File: config.mk
export PLATFORM = asap7
export DESIGN_NAME = sram_arbiter
export DESIGN_NICKNAME = d
export VERILOG_FILES = /design/src/rtl/sram_arbiter_pkg.sv /design/src/rtl/sram_arbiter_timer.sv /design/src/rtl/sram_arbiter.sv
export SDC_FILE = /design/constraint.sdc
export NUM_CORES = 1
export LEC_CHECK = 0
export ABC_AREA = 1
export BUFFER_PORTS_ARGS = -buffer_cell BUFx2_ASAP7_75t_R
export CORE_UTILIZATION = 56
export CORNER = WC
export CTS_CLUSTER_DIAMETER = 15
export DETAILED_ROUTE_END_ITERATION = 12
export PLACE_DENSITY = 0.88
export SETUP_SLACK_MARGIN = 20.0
export SYNTH_ARGS = -nofsm -noshare
export SYNTH_HDL_FRONTEND = slang
export SYNTH_HIERARCHICAL = 1
export SYNTH_MINIMUM_KEEP_SIZE = 0
export SYNTH_SLANG_ARGS = --single-unit
export TNS_END_PERCENT = 5
File: constraint.sdc
# times in ps, capacitances in fF
create_clock -name clk -period 590 [get_ports clk]
set_input_delay 59 -clock clk [delete_from_list [all_inputs] [get_ports clk]]
set_output_delay 59 -clock clk [all_outputs]
set_load 5 [all_outputs]
File: src/rtl/sram_arbiter_pkg.sv
// sram_arbiter_pkg: shared FSM state, owner encoding and default widths for the SRAM arbiter
package sram_arbiter_pkg;
  localparam int ADDR_W_DEF = 21;
  localparam int DATA_W_DEF = 8;
  typedef enum logic [1:0] {IDLE, SETUP, STROBE, DONE} state_t;
  typedef enum logic [1:0] {OWN_NONE, OWN_SNES, OWN_AVR} owner_t;
  // Strobe length clamped to the 1..15 range the 4-bit timer can count
  function automatic logic [3:0] wait_len(input int w);
    return (w < 1) ? 4'd1 : (w > 15) ? 4'd15 : 4'(w);
  endfunction
endpackage

File: src/rtl/sram_arbiter_timer.sv
// sram_arbiter_timer: strobe-length down-counter; done marks the last strobe cycle
module sram_arbiter_timer
  import sram_arbiter_pkg::*;
#(
  parameter int WAIT_CYC = 2
) (
  input  logic clk,
  input  logic reset_n,
  input  logic load,
  output logic done
);
  localparam logic [3:0] LEN = wait_len(WAIT_CYC);
  logic [3:0] cnt;
  always_ff @(posedge clk) begin
    if (!reset_n) cnt <= '0;
    else if (load) cnt <= LEN - 4'd1;
    else if (cnt != 4'd0) cnt <= cnt - 4'd1;
  end
  assign done = (cnt == 4'd0);
endmodule

File: src/rtl/sram_arbiter.sv
// sram_arbiter: SNES/AVR arbiter for one async SRAM, IDLE/SETUP/STROBE/DONE access FSM
// SRAM_ARBITER_AUTOINC_EN adds avr_addr_ld and an auto-incrementing AVR address pointer.
module sram_arbiter
  import sram_arbiter_pkg::*;
#(
  parameter int ADDR_W   = ADDR_W_DEF,
  parameter int DATA_W   = DATA_W_DEF,
  parameter int WAIT_CYC = 2
) (
  input  logic              clk,
  input  logic              reset_n,
  input  logic              snes_mode,
  input  logic              snes_req,
  input  logic [ADDR_W-1:0] snes_addr,
  output logic [DATA_W-1:0] snes_rdata,
  output logic              snes_ack,
  input  logic              avr_req,
  input  logic              avr_we,
  input  logic [ADDR_W-1:0] avr_addr,
  input  logic [DATA_W-1:0] avr_wdata,
`ifdef SRAM_ARBITER_AUTOINC_EN
  input  logic              avr_addr_ld,
`endif
  output logic [DATA_W-1:0] avr_rdata,
  output logic              avr_ack,
  output logic [ADDR_W-1:0] sram_addr,
  output logic [DATA_W-1:0] sram_dout,
  output logic              sram_dout_en,
  input  logic [DATA_W-1:0] sram_din,
  output logic              sram_ce_n,
  output logic              sram_oe_n,
  output logic              sram_we_n,
  output logic              busy
);
  state_t state;
  owner_t owner;
  logic wr;
  logic done;
  logic grant_snes;
  logic [ADDR_W-1:0] avr_eff_addr;
`ifdef SRAM_ARBITER_AUTOINC_EN
  logic [ADDR_W-1:0] ptr;
  // Load beats the post-access increment when both land on the same edge
  always_ff @(posedge clk) begin
    if (!reset_n) ptr <= '0;
    else if (avr_addr_ld) ptr <= avr_addr;
    else if (state == DONE && owner == OWN_AVR) ptr <= ptr + 1'b1;
  end
  assign avr_eff_addr = ptr;
`else
  assign avr_eff_addr = avr_addr;
`endif
  assign grant_snes = snes_mode & snes_req;
  assign busy = (state != IDLE);
  sram_arbiter_timer #(.WAIT_CYC(WAIT_CYC)) u_timer (
    .clk    (clk),
    .reset_n(reset_n),
    .load   (state == SETUP),
    .done   (done)
  );
  always_ff @(posedge clk) begin
    if (!reset_n) begin
      state        <= IDLE;
      owner        <= OWN_NONE;
      wr           <= 1'b0;
      sram_addr    <= '0;
      sram_dout    <= '0;
      sram_dout_en <= 1'b0;
      sram_ce_n    <= 1'b1;
      sram_oe_n    <= 1'b1;
      sram_we_n    <= 1'b1;
      snes_ack     <= 1'b0;
      avr_ack      <= 1'b0;
      snes_rdata   <= '0;
      avr_rdata    <= '0;
    end else begin
      case (state)
        IDLE: begin
          if (grant_snes) begin
            state     <= SETUP;
            owner     <= OWN_SNES;
            wr        <= 1'b0;
            sram_addr <= snes_addr;
            sram_ce_n <= 1'b0;
          end else if (avr_req) begin
            state        <= SETUP;
            owner        <= OWN_AVR;
            wr           <= avr_we;
            sram_addr    <= avr_eff_addr;
            sram_dout_en <= avr_we;
            sram_ce_n    <= 1'b0;
            if (avr_we) sram_dout <= avr_wdata;
          end
        end
        SETUP: begin
          state     <= STROBE;
          sram_oe_n <= wr;
          sram_we_n <= ~wr;
        end
        STROBE: begin
          if (done) begin
            state     <= DONE;
            sram_ce_n <= 1'b1;
            sram_oe_n <= 1'b1;
            sram_we_n <= 1'b1;
            snes_ack  <= (owner == OWN_SNES);
            avr_ack   <= (owner == OWN_AVR);
            if (!wr && owner == OWN_SNES) snes_rdata <= sram_din;
            if (!wr && owner == OWN_AVR) avr_rdata <= sram_din;
          end
        end
        DONE: begin
          state        <= IDLE;
          owner        <= OWN_NONE;
          snes_ack     <= 1'b0;
          avr_ack      <= 1'b0;
          sram_dout_en <= 1'b0;
        end
        default: state <= IDLE;
      endcase
    end
  end
endmodule

==> qor.csv, run 1 <==
metric,value,unit
status,"finished, final reports clean",
Max Fclk,2360,MHz
Slew headroom,42.5,%
Setup Viol. Count Final,0,
die extent in x,11.2,um
synth-to-layout area growth,26.3,%
yosys warns,33,
Final Slew Violations,0,
first-pass GRT wire length,1490,um
"Seq/Total Area, Yosys",37.3,%
CP startpoint kind,flop,
crit-path cells,NAND2x2 -> NOR2x2 -> INVx3 -> AOI211x1 -> NOR2x1,
Post-CTS Setup Bufs,0,
io pins,116,
unrepaired setup endpoints after global routing,false,
PortBufs,115,
mean routed wirelength per cell,1.66,um
share of the synthesized area in the top cell type,37.3,%
Core ar.,80.8,um^2
Layout Cells excl Fill,563,
Syn Inst Count,354,
Synth Cell Area,46.9,um^2
crit path DAT,488,ps
Final Hold Viols,0,
final instance area,59.2,um^2
Int Power,186,uW
Synth Flop Type,DFFHQNx1,
largest net degree at the start of global routing,43,
antenna-violating nets left,0,
Crit. End Element,flop,
Nets,556,
Worst VDD drop,0.00180,V
Buf/Inv on CP,1,
worst path required time,654,ps
routed wire length,932,um
via count,3458,
Final Cycle Share,71.9,%
gr usage total,9.24,%
n_diodes,0,
Clock power frac,20.2,%
Die H,11.2,um
syn_nets,418,
CTS tree,done,
RePlAce Congestion,0.558,
vias in the first global route,3497,
TritonRoute pass-1 iters,2,
number of synthesized register bits,60,
worst slew pin tran,184,ps
Netlist cell types,25,
clk sink count,60,
setup TNS,0,ps
global route overflow,0,
DRC viols,0,
Post-synth ARST share,0,%
Logic pwr share,38.5,%
total CTS buffers,9,
CP top delay family,flip-flops,
crit path max fanout,42,
Psw,116,uW
Worst-Skew Late Latency,91,ps
critical path class,flop to flop,
# Max-Cap Violations,0,
Via-to-Cell Ratio,6.14,
CTS root buffer,BUFx2,
part of the power in registers,41.2,%
crit-path max cell delay,128,ps
share of cells above drive strength 1,41.2,%
R2R setup slack,166,ps
Starting Density,58.0,%
# H-tree levels,3,
Area contributors post-synth,"DFFHQNx1 (37%), AOI211x1 (7.8%), OAI21x1 (7.2%)",
clk_skew,10.7,ps
Synth top cells by count,"DFFHQNx1 (60), INVx1 (60), NOR2x1 (32)",
DRT iter0 DRCs,57,
Die ar.,124,um^2
syn_area_per_cell,0.132,um^2
num rows,33,
Leak,683,nW
fin crit period,424,ps
worst hold path class,input port to flop,
post-placement cell area,55.6,um^2
CTS Buffer Depth,2,
Synth area leader,DFFHQNx1,
switch share,38.3,%
cell area power density,5100,nW/um^2
hpwl dp,690,um
Slowest cell on crit path,DFFHQNx1,
DP Cell Count,517,
clock slew at reported path FFs,52,ps
state kept, by name (all words and copies together), names as in the netlist, 2 cells and up:
signal / flops
avr_rdata: 8
snes_rdata: 8
u_timer/cnt: 4
state: 2
owner: 2
sram_dout: 8
sram_addr: 21
layout make-up:
type	count	area [um^2]
timing repair buffer	148	10.8
clock buffer	13	1.21
multi-input combinational	211	24.8
fill	399	21.6
sequential	60	17.5
tap	66	1.92
inverter	62	2.77
clock inverter	3	0.219
worst register-to-register path, stage by stage (launching register included):
cell	delay, ps
DFFHQNx1	128
NAND2x2	65
NOR2x2	40
INVx3	83
AOI211x1	58
NOR2x1	23
power by group through the flow:
| stage | clock network (mW) | registers (mW) | logic, mW |
|---|---|---|---|
| after CTS | 0.0615 | 0.125 | 0.116 |
| after global placement | 0 | 0.128 | 0.113 |
| after detailed placement | 0 | 0.129 | 0.114 |
| final | 0.0612 | 0.125 | 0.116 |
| after floorplan | 0 | 0.127 | 0.0948 |
| after global routing | 0.0648 | 0.125 | 0.122 |
routing by layer:
| layer | wire length, um | track usage, % | part of all wire (%) | vias to the layer above |
|---|---|---|---|---|
| M7 | 0 | 0 | 0 | - |
| M6 | 0 | 0 | 0 | 0 |
| M5 | 55 | 3.70 | 5.9 | 0 |
| M4 | 91 | 4.64 | 9.8 | 68 |
| M3 | 448 | 18.5 | 48 | 206 |
| M2 | 337 | 18.3 | 36 | 1764 |
| M1 | - | - | - | 1420 |
timing repair:
| action | 4_1_cts | 5_1_grt |
|---|---|---|
| hold buffers | 22 | 8 |
| gates resized for setup | 0 | 0 |
| endpoints found under the hold margin | 22 | 8 |
stage by stage:
stage                     setup slack (ps)  total power [mW]  utilization, %  hold slack, ps
final                                  166             0.302            73.3            8.18
after global routing                   151             0.312            73.3          0.0486
after CTS                              168             0.302            72.5           0.196
after detailed placement               158             0.243            68.8            93.6
after global placement                 165             0.241            68.8            92.6
after floorplan                        208             0.222               -            71.7
cells in the final DEF, fill, tap and decap left out, types with 11 or more instances in the layout:
master	synthesis	final
NAND3x1	17	17
AO21x1	22	22
BUFx2	11	158
NOR2x2	13	13
AND3x1	23	23
INVx1	60	59
AOI21x1	21	21
NOR2x1	32	32
DFFHQNx1	60	59
AOI211x1	21	21
AND2x2	11	11
OAI21x1	29	29
cell families after synthesis:
family                 synth area share [%]
XOR/XNOR                              0.715
buffers and inverters                  9.83
AND/OR/NAND/NOR                        26.7
AO/OA/AOI/OAI                          25.5
flip-flops                             37.3
final timing paths:
| kind | startpoint | to | depth (start not counted) |
|---|---|---|---|
| worst max-delay path | state[0]$_SDFFE_PN0P_ | sram_addr[0]$_SDFFE_PN0P_ | 5 |
| worst min-delay path | sram_din[6] | snes_rdata[6]$_SDFFE_PN0P_ | 3 |
| worst max register to register | state[0]$_SDFFE_PN0P_ | sram_addr[0]$_SDFFE_PN0P_ | 5 |
| worst min register to register | snes_rdata[1]$_SDFFE_PN0P_ | snes_rdata[1]$_SDFFE_PN0P_ | 3 |
Note: power is estimated with default switching activity, not from simulation.
==> run 2, diff against run 1 <==
--- a/config.mk
+++ b/config.mk
@@ -5,13 +5,13 @@
 export SDC_FILE = /design/constraint.sdc
 export NUM_CORES = 1
 export LEC_CHECK = 0
-export ABC_AREA = 1
+export ABC_AREA = 0
 export BUFFER_PORTS_ARGS = -buffer_cell BUFx2_ASAP7_75t_R
-export CORE_UTILIZATION = 56
+export CORE_UTILIZATION = 52
 export CORNER = WC
 export CTS_CLUSTER_DIAMETER = 15
 export DETAILED_ROUTE_END_ITERATION = 12
-export PLACE_DENSITY = 0.88
+export PLACE_DENSITY = 0.83
 export SETUP_SLACK_MARGIN = 20.0
 export SYNTH_ARGS = -nofsm -noshare
 export SYNTH_HDL_FRONTEND = slang
==> constraint.sdc (replaced) <==
# times in ps, capacitances in fF
create_clock -name clk -period 430 [get_ports clk]
set_input_delay 43 -clock clk [delete_from_list [all_inputs] [get_ports clk]]
set_output_delay 43 -clock clk [all_outputs]
set_load 5 [all_outputs]
==> run 2 against run 1 <==
  * Synthesized area shrank 6.6%
  * Largest cell class unchanged
  * Critical path type unchanged
  * Die area grew 0.52%
  * Via count shrank 3.4%
  * Fmax grew 12%
  * Sequential power grew 22%
  * Clock-buffer cell count shrank 1
  * Setup slack lost 120 ps
  * Hold slack lost 1.1 ps
  * Register-to-register slack lost 120 ps
  * Wire length shrank 7.0%
  * Non-clock buffer count shrank 1
  * Power grew 16%
  * Largest power group unchanged
==> qor.csv, run 2 <==
metric,value,unit,change
largest reg by FF count,sram_addr,,unchanged
Die ar.,125,um^2,was 124 um^2
worst hold path class,input port to flop,,unchanged
switch share,30.6,%,was 38.3%
clock slew at reported path FFs,51,ps,was 52 ps
# Max-Cap Violations,0,,unchanged
Fill cells,450,,was 399
CTS Buffer Depth,2,,unchanged
WL M3,379,um,was 448 um
largest net degree at the start of global routing,35,,was 43
Int Power,242,uW,was 186 uW
worst slew pin tran,180,ps,was 184 ps
die extent in x,11.2,um,about the same
fin crit period,380,ps,was 424 ps
Core ar.,81.3,um^2,was 80.8 um^2
RePlAce Congestion,0.558,,about the same
Netlist cell types,25,,unchanged
Slew headroom,43.6,%,was 42.5%
vias in the first global route,3302,,was 3497
critical path class,flop to flop,,unchanged
syn_nets,427,,was 418
Hold Path Stages,3,,unchanged
synth-to-layout area growth,21.7,%,was 26.3%
clk sink count,60,,unchanged
Die H,11.2,um,about the same
Psw,107,uW,was 116 uW
Final Hold Viols,0,,unchanged
via count,3340,,was 3458
Clock power frac,28.1,%,was 20.2%
unrepaired setup endpoints after global routing,false,,unchanged
TritonRoute pass-1 iters,2,,unchanged
CTS root buffer,BUFx2,,unchanged
"Seq/Total Area, Yosys",39.9,%,was 37.3%
Setup Viol. Count Final,0,,unchanged
most common cell in the synthesized netlist,INVx1,,
Synth top cells by count,"INVx1 (62), DFFHQNx1 (60), OA21x2 (47)",,"was DFFHQNx1 (60), INVx1 (60), NOR2x1 (32)"
number of synthesized register bits,60,,unchanged
io pins,116,,unchanged
mean routed wirelength per cell,1.61,um,was 1.66 um
CP startpoint kind,flop,,unchanged
crit path max fanout,16,,was 42
hold path start,avr_addr[17],,was sram_din[6]
WHS Endpoint,sram_addr[17]$_SDFFE_PN0P_,,was snes_rdata[6]$_SDFFE_PN0P_
Critical R2R Launch,u_timer/cnt[0]$_SDFFE_PN0P_,,was state[0]$_SDFFE_PN0P_
setup TNS,0,ps,unchanged
r2r endpoint,avr_rdata[5]$_SDFFE_PN0P_,,was sram_addr[0]$_SDFFE_PN0P_
cell area power density,6550,nW/um^2,was 5100 nW/um^2
Final Cycle Share,88.4,%,was 71.9%
Nets,533,,was 556
hpwl dp,641,um,was 690 um
Reg2Reg Depth,7,,was 5
Leak,707,nW,was 683 nW
share of the synthesized area in the top cell type,39.9,%,was 37.3%
syn_area_per_cell,0.121,um^2,was 0.132 um^2
n_diodes,0,,unchanged
Logic pwr share,28.4,%,was 38.5%
status,"finished, final reports clean",,unchanged
Syn Inst Count,363,,was 354
M2 Routed Length,315,um,was 337 um
PortBufs,115,,unchanged
crit path DAT,450,ps,was 488 ps
# H-tree levels,3,,unchanged
worst path required time,500,ps,was 654 ps
share of cells above drive strength 1,53.8,%,was 41.2%
Synth Flop Type,DFFHQNx1,,unchanged
routed wire length,867,um,was 932 um
most frequent cells in the layout,"BUFx2 (152), INVx1 (61), DFFHQNx1 (60)",,"was BUFx2 (158), INVx1 (59), DFFHQNx1 (59)"
Layout Utilization,65.6,%,was 73.3%
CTS tree,done,,unchanged
global route overflow,0,,unchanged
Post-synth ARST share,0,%,unchanged
Post-CTS Setup Bufs,0,,unchanged
part of the power in registers,43.4,%,was 41.2%
Starting Density,53.9,%,was 58.0%
gr usage total,8.53,%,was 9.24%
DRT iter0 DRCs,123,,was 57
num rows,33,,unchanged
clk_skew,8.13,ps,was 10.7 ps
Area contributors post-synth,"DFFHQNx1 (40%), OA21x2 (11%), OA211x2 (8.3%)",,"was DFFHQNx1 (37%), AOI211x1 (7.8%), OAI21x1 (7.2%)"
antenna-violating nets left,0,,unchanged
yosys warns,33,,unchanged
Routed M4 length,128,um,was 91 um
Synth area leader,DFFHQNx1,,unchanged
Max Fclk,2630,MHz,was 2360 MHz
total CTS buffers,9,,unchanged
Synth Cell Area,43.8,um^2,was 46.9 um^2
Worst VDD drop,0.00200,V,was 0.00180 V
Worst-Skew Late Latency,92,ps,was 91 ps
Final Slew Violations,0,,unchanged
Crit. End Element,flop,,unchanged
flip-flop count of the largest register after layout,21,,unchanged
"most common cell after layout, fill and taps aside",BUFx2,,unchanged
DRC viols,0,,unchanged
R2R setup slack,50,ps,was 166 ps
first-pass GRT wire length,1400,um,was 1490 um
Via-to-Cell Ratio,6.19,,was 6.14
==> run 2: layout make-up <==
class	count	area, um^2	area share [%]
multi-input cells	185	18.3	34.3
flip-flops and latches	60	17.5	32.8
repair buffers	147	10.9	20.4
inverters	66	2.99	5.61
well taps	66	1.92	3.61
clock buffers	12	1.41	2.65
clock inverters	4	0.321	0.602
==> run 2: critical path, stage by stage (launching register included) <==
cell      delay [ps]
DFFHQNx1          90
AND3x1            45
AND2x2            36
INVx2             15
OR5x1             70
BUFx6f            42
NAND2x1           18
OA211x2           41
==> run 2: layer usage <==
| layer | share of wire [%] | global-route usage, % | vias to the layer above |
|---|---|---|---|
| M6 | 0 | 0 | 0 |
| M5 | 5.0 | 3.74 | 0 |
| M2 | 36 | 16.8 | 1659 |
| M1 | - | - | 1382 |
| M3 | 44 | 15.9 | 241 |
| M4 | 15 | 5.68 | 58 |
| M7 | 0 | 0 | - |
==> run 2: cells by family after synthesis <==
group	after synthesis	share of synthesized area, %
simple gates	72	14.8
compound gates	113	26.9
buf+inv	118	18.4
flops	60	39.9
==> run 2: worst max path at each step <==
stage                                 from                   endpoint  slack [ps]  cells past startpoint
3_5_place_dp   u_timer/cnt[0]$_SDFFE_PN0P_  avr_rdata[5]$_SDFFE_PN0P_          59                      7
5_1_grt        u_timer/cnt[0]$_SDFFE_PN0P_  avr_rdata[5]$_SDFFE_PN0P_          36                      7
3_3_place_gp   u_timer/cnt[0]$_SDFFE_PN0P_  avr_rdata[5]$_SDFFE_PN0P_          67                      7
4_1_cts        u_timer/cnt[0]$_SDFFE_PN0P_  avr_rdata[5]$_SDFFE_PN0P_          47                      7
6_report       u_timer/cnt[0]$_SDFFE_PN0P_  avr_rdata[5]$_SDFFE_PN0P_          50                      7
2_1_floorplan  u_timer/cnt[1]$_SDFFE_PP0P_  avr_rdata[6]$_SDFFE_PN0P_          -7                      9
==> run 2: repair_timing <==
item,4_1_cts,5_1_grt
hold buffers,16,1
hold endpoints to repair,24,1
resized for setup,0,0
endpoints found under the setup margin,0,0
==> run 2: power by group through the flow <==
| stage | Combinational, mW | Sequential, mW | Clock [mW] |
|---|---|---|---|
| 6_report | 0.0993 | 0.152 | 0.0982 |
| 5_1_grt | 0.104 | 0.152 | 0.103 |
| 4_1_cts | 0.0994 | 0.152 | 0.0991 |
| 3_5_place_dp | 0.0970 | 0.157 | 0 |
| 3_3_place_gp | 0.0963 | 0.157 | 0 |
| 2_1_floorplan | 0.0788 | 0.157 | 0 |
==> run 2: through the flow <==
stage	std cells	area, um^2	hold slack [ps]	setup slack (ps)	total power, mW
floorplan	363	44.1	63.7	-6.64	0.236
global placement	507	50.3	98.0	67.3	0.253
detailed placement	507	50.3	99.3	59.4	0.254
CTS	539	53.2	2.72	46.9	0.350
global route	540	53.3	0.537	35.9	0.359
finish	540	53.3	7.05	49.9	0.349
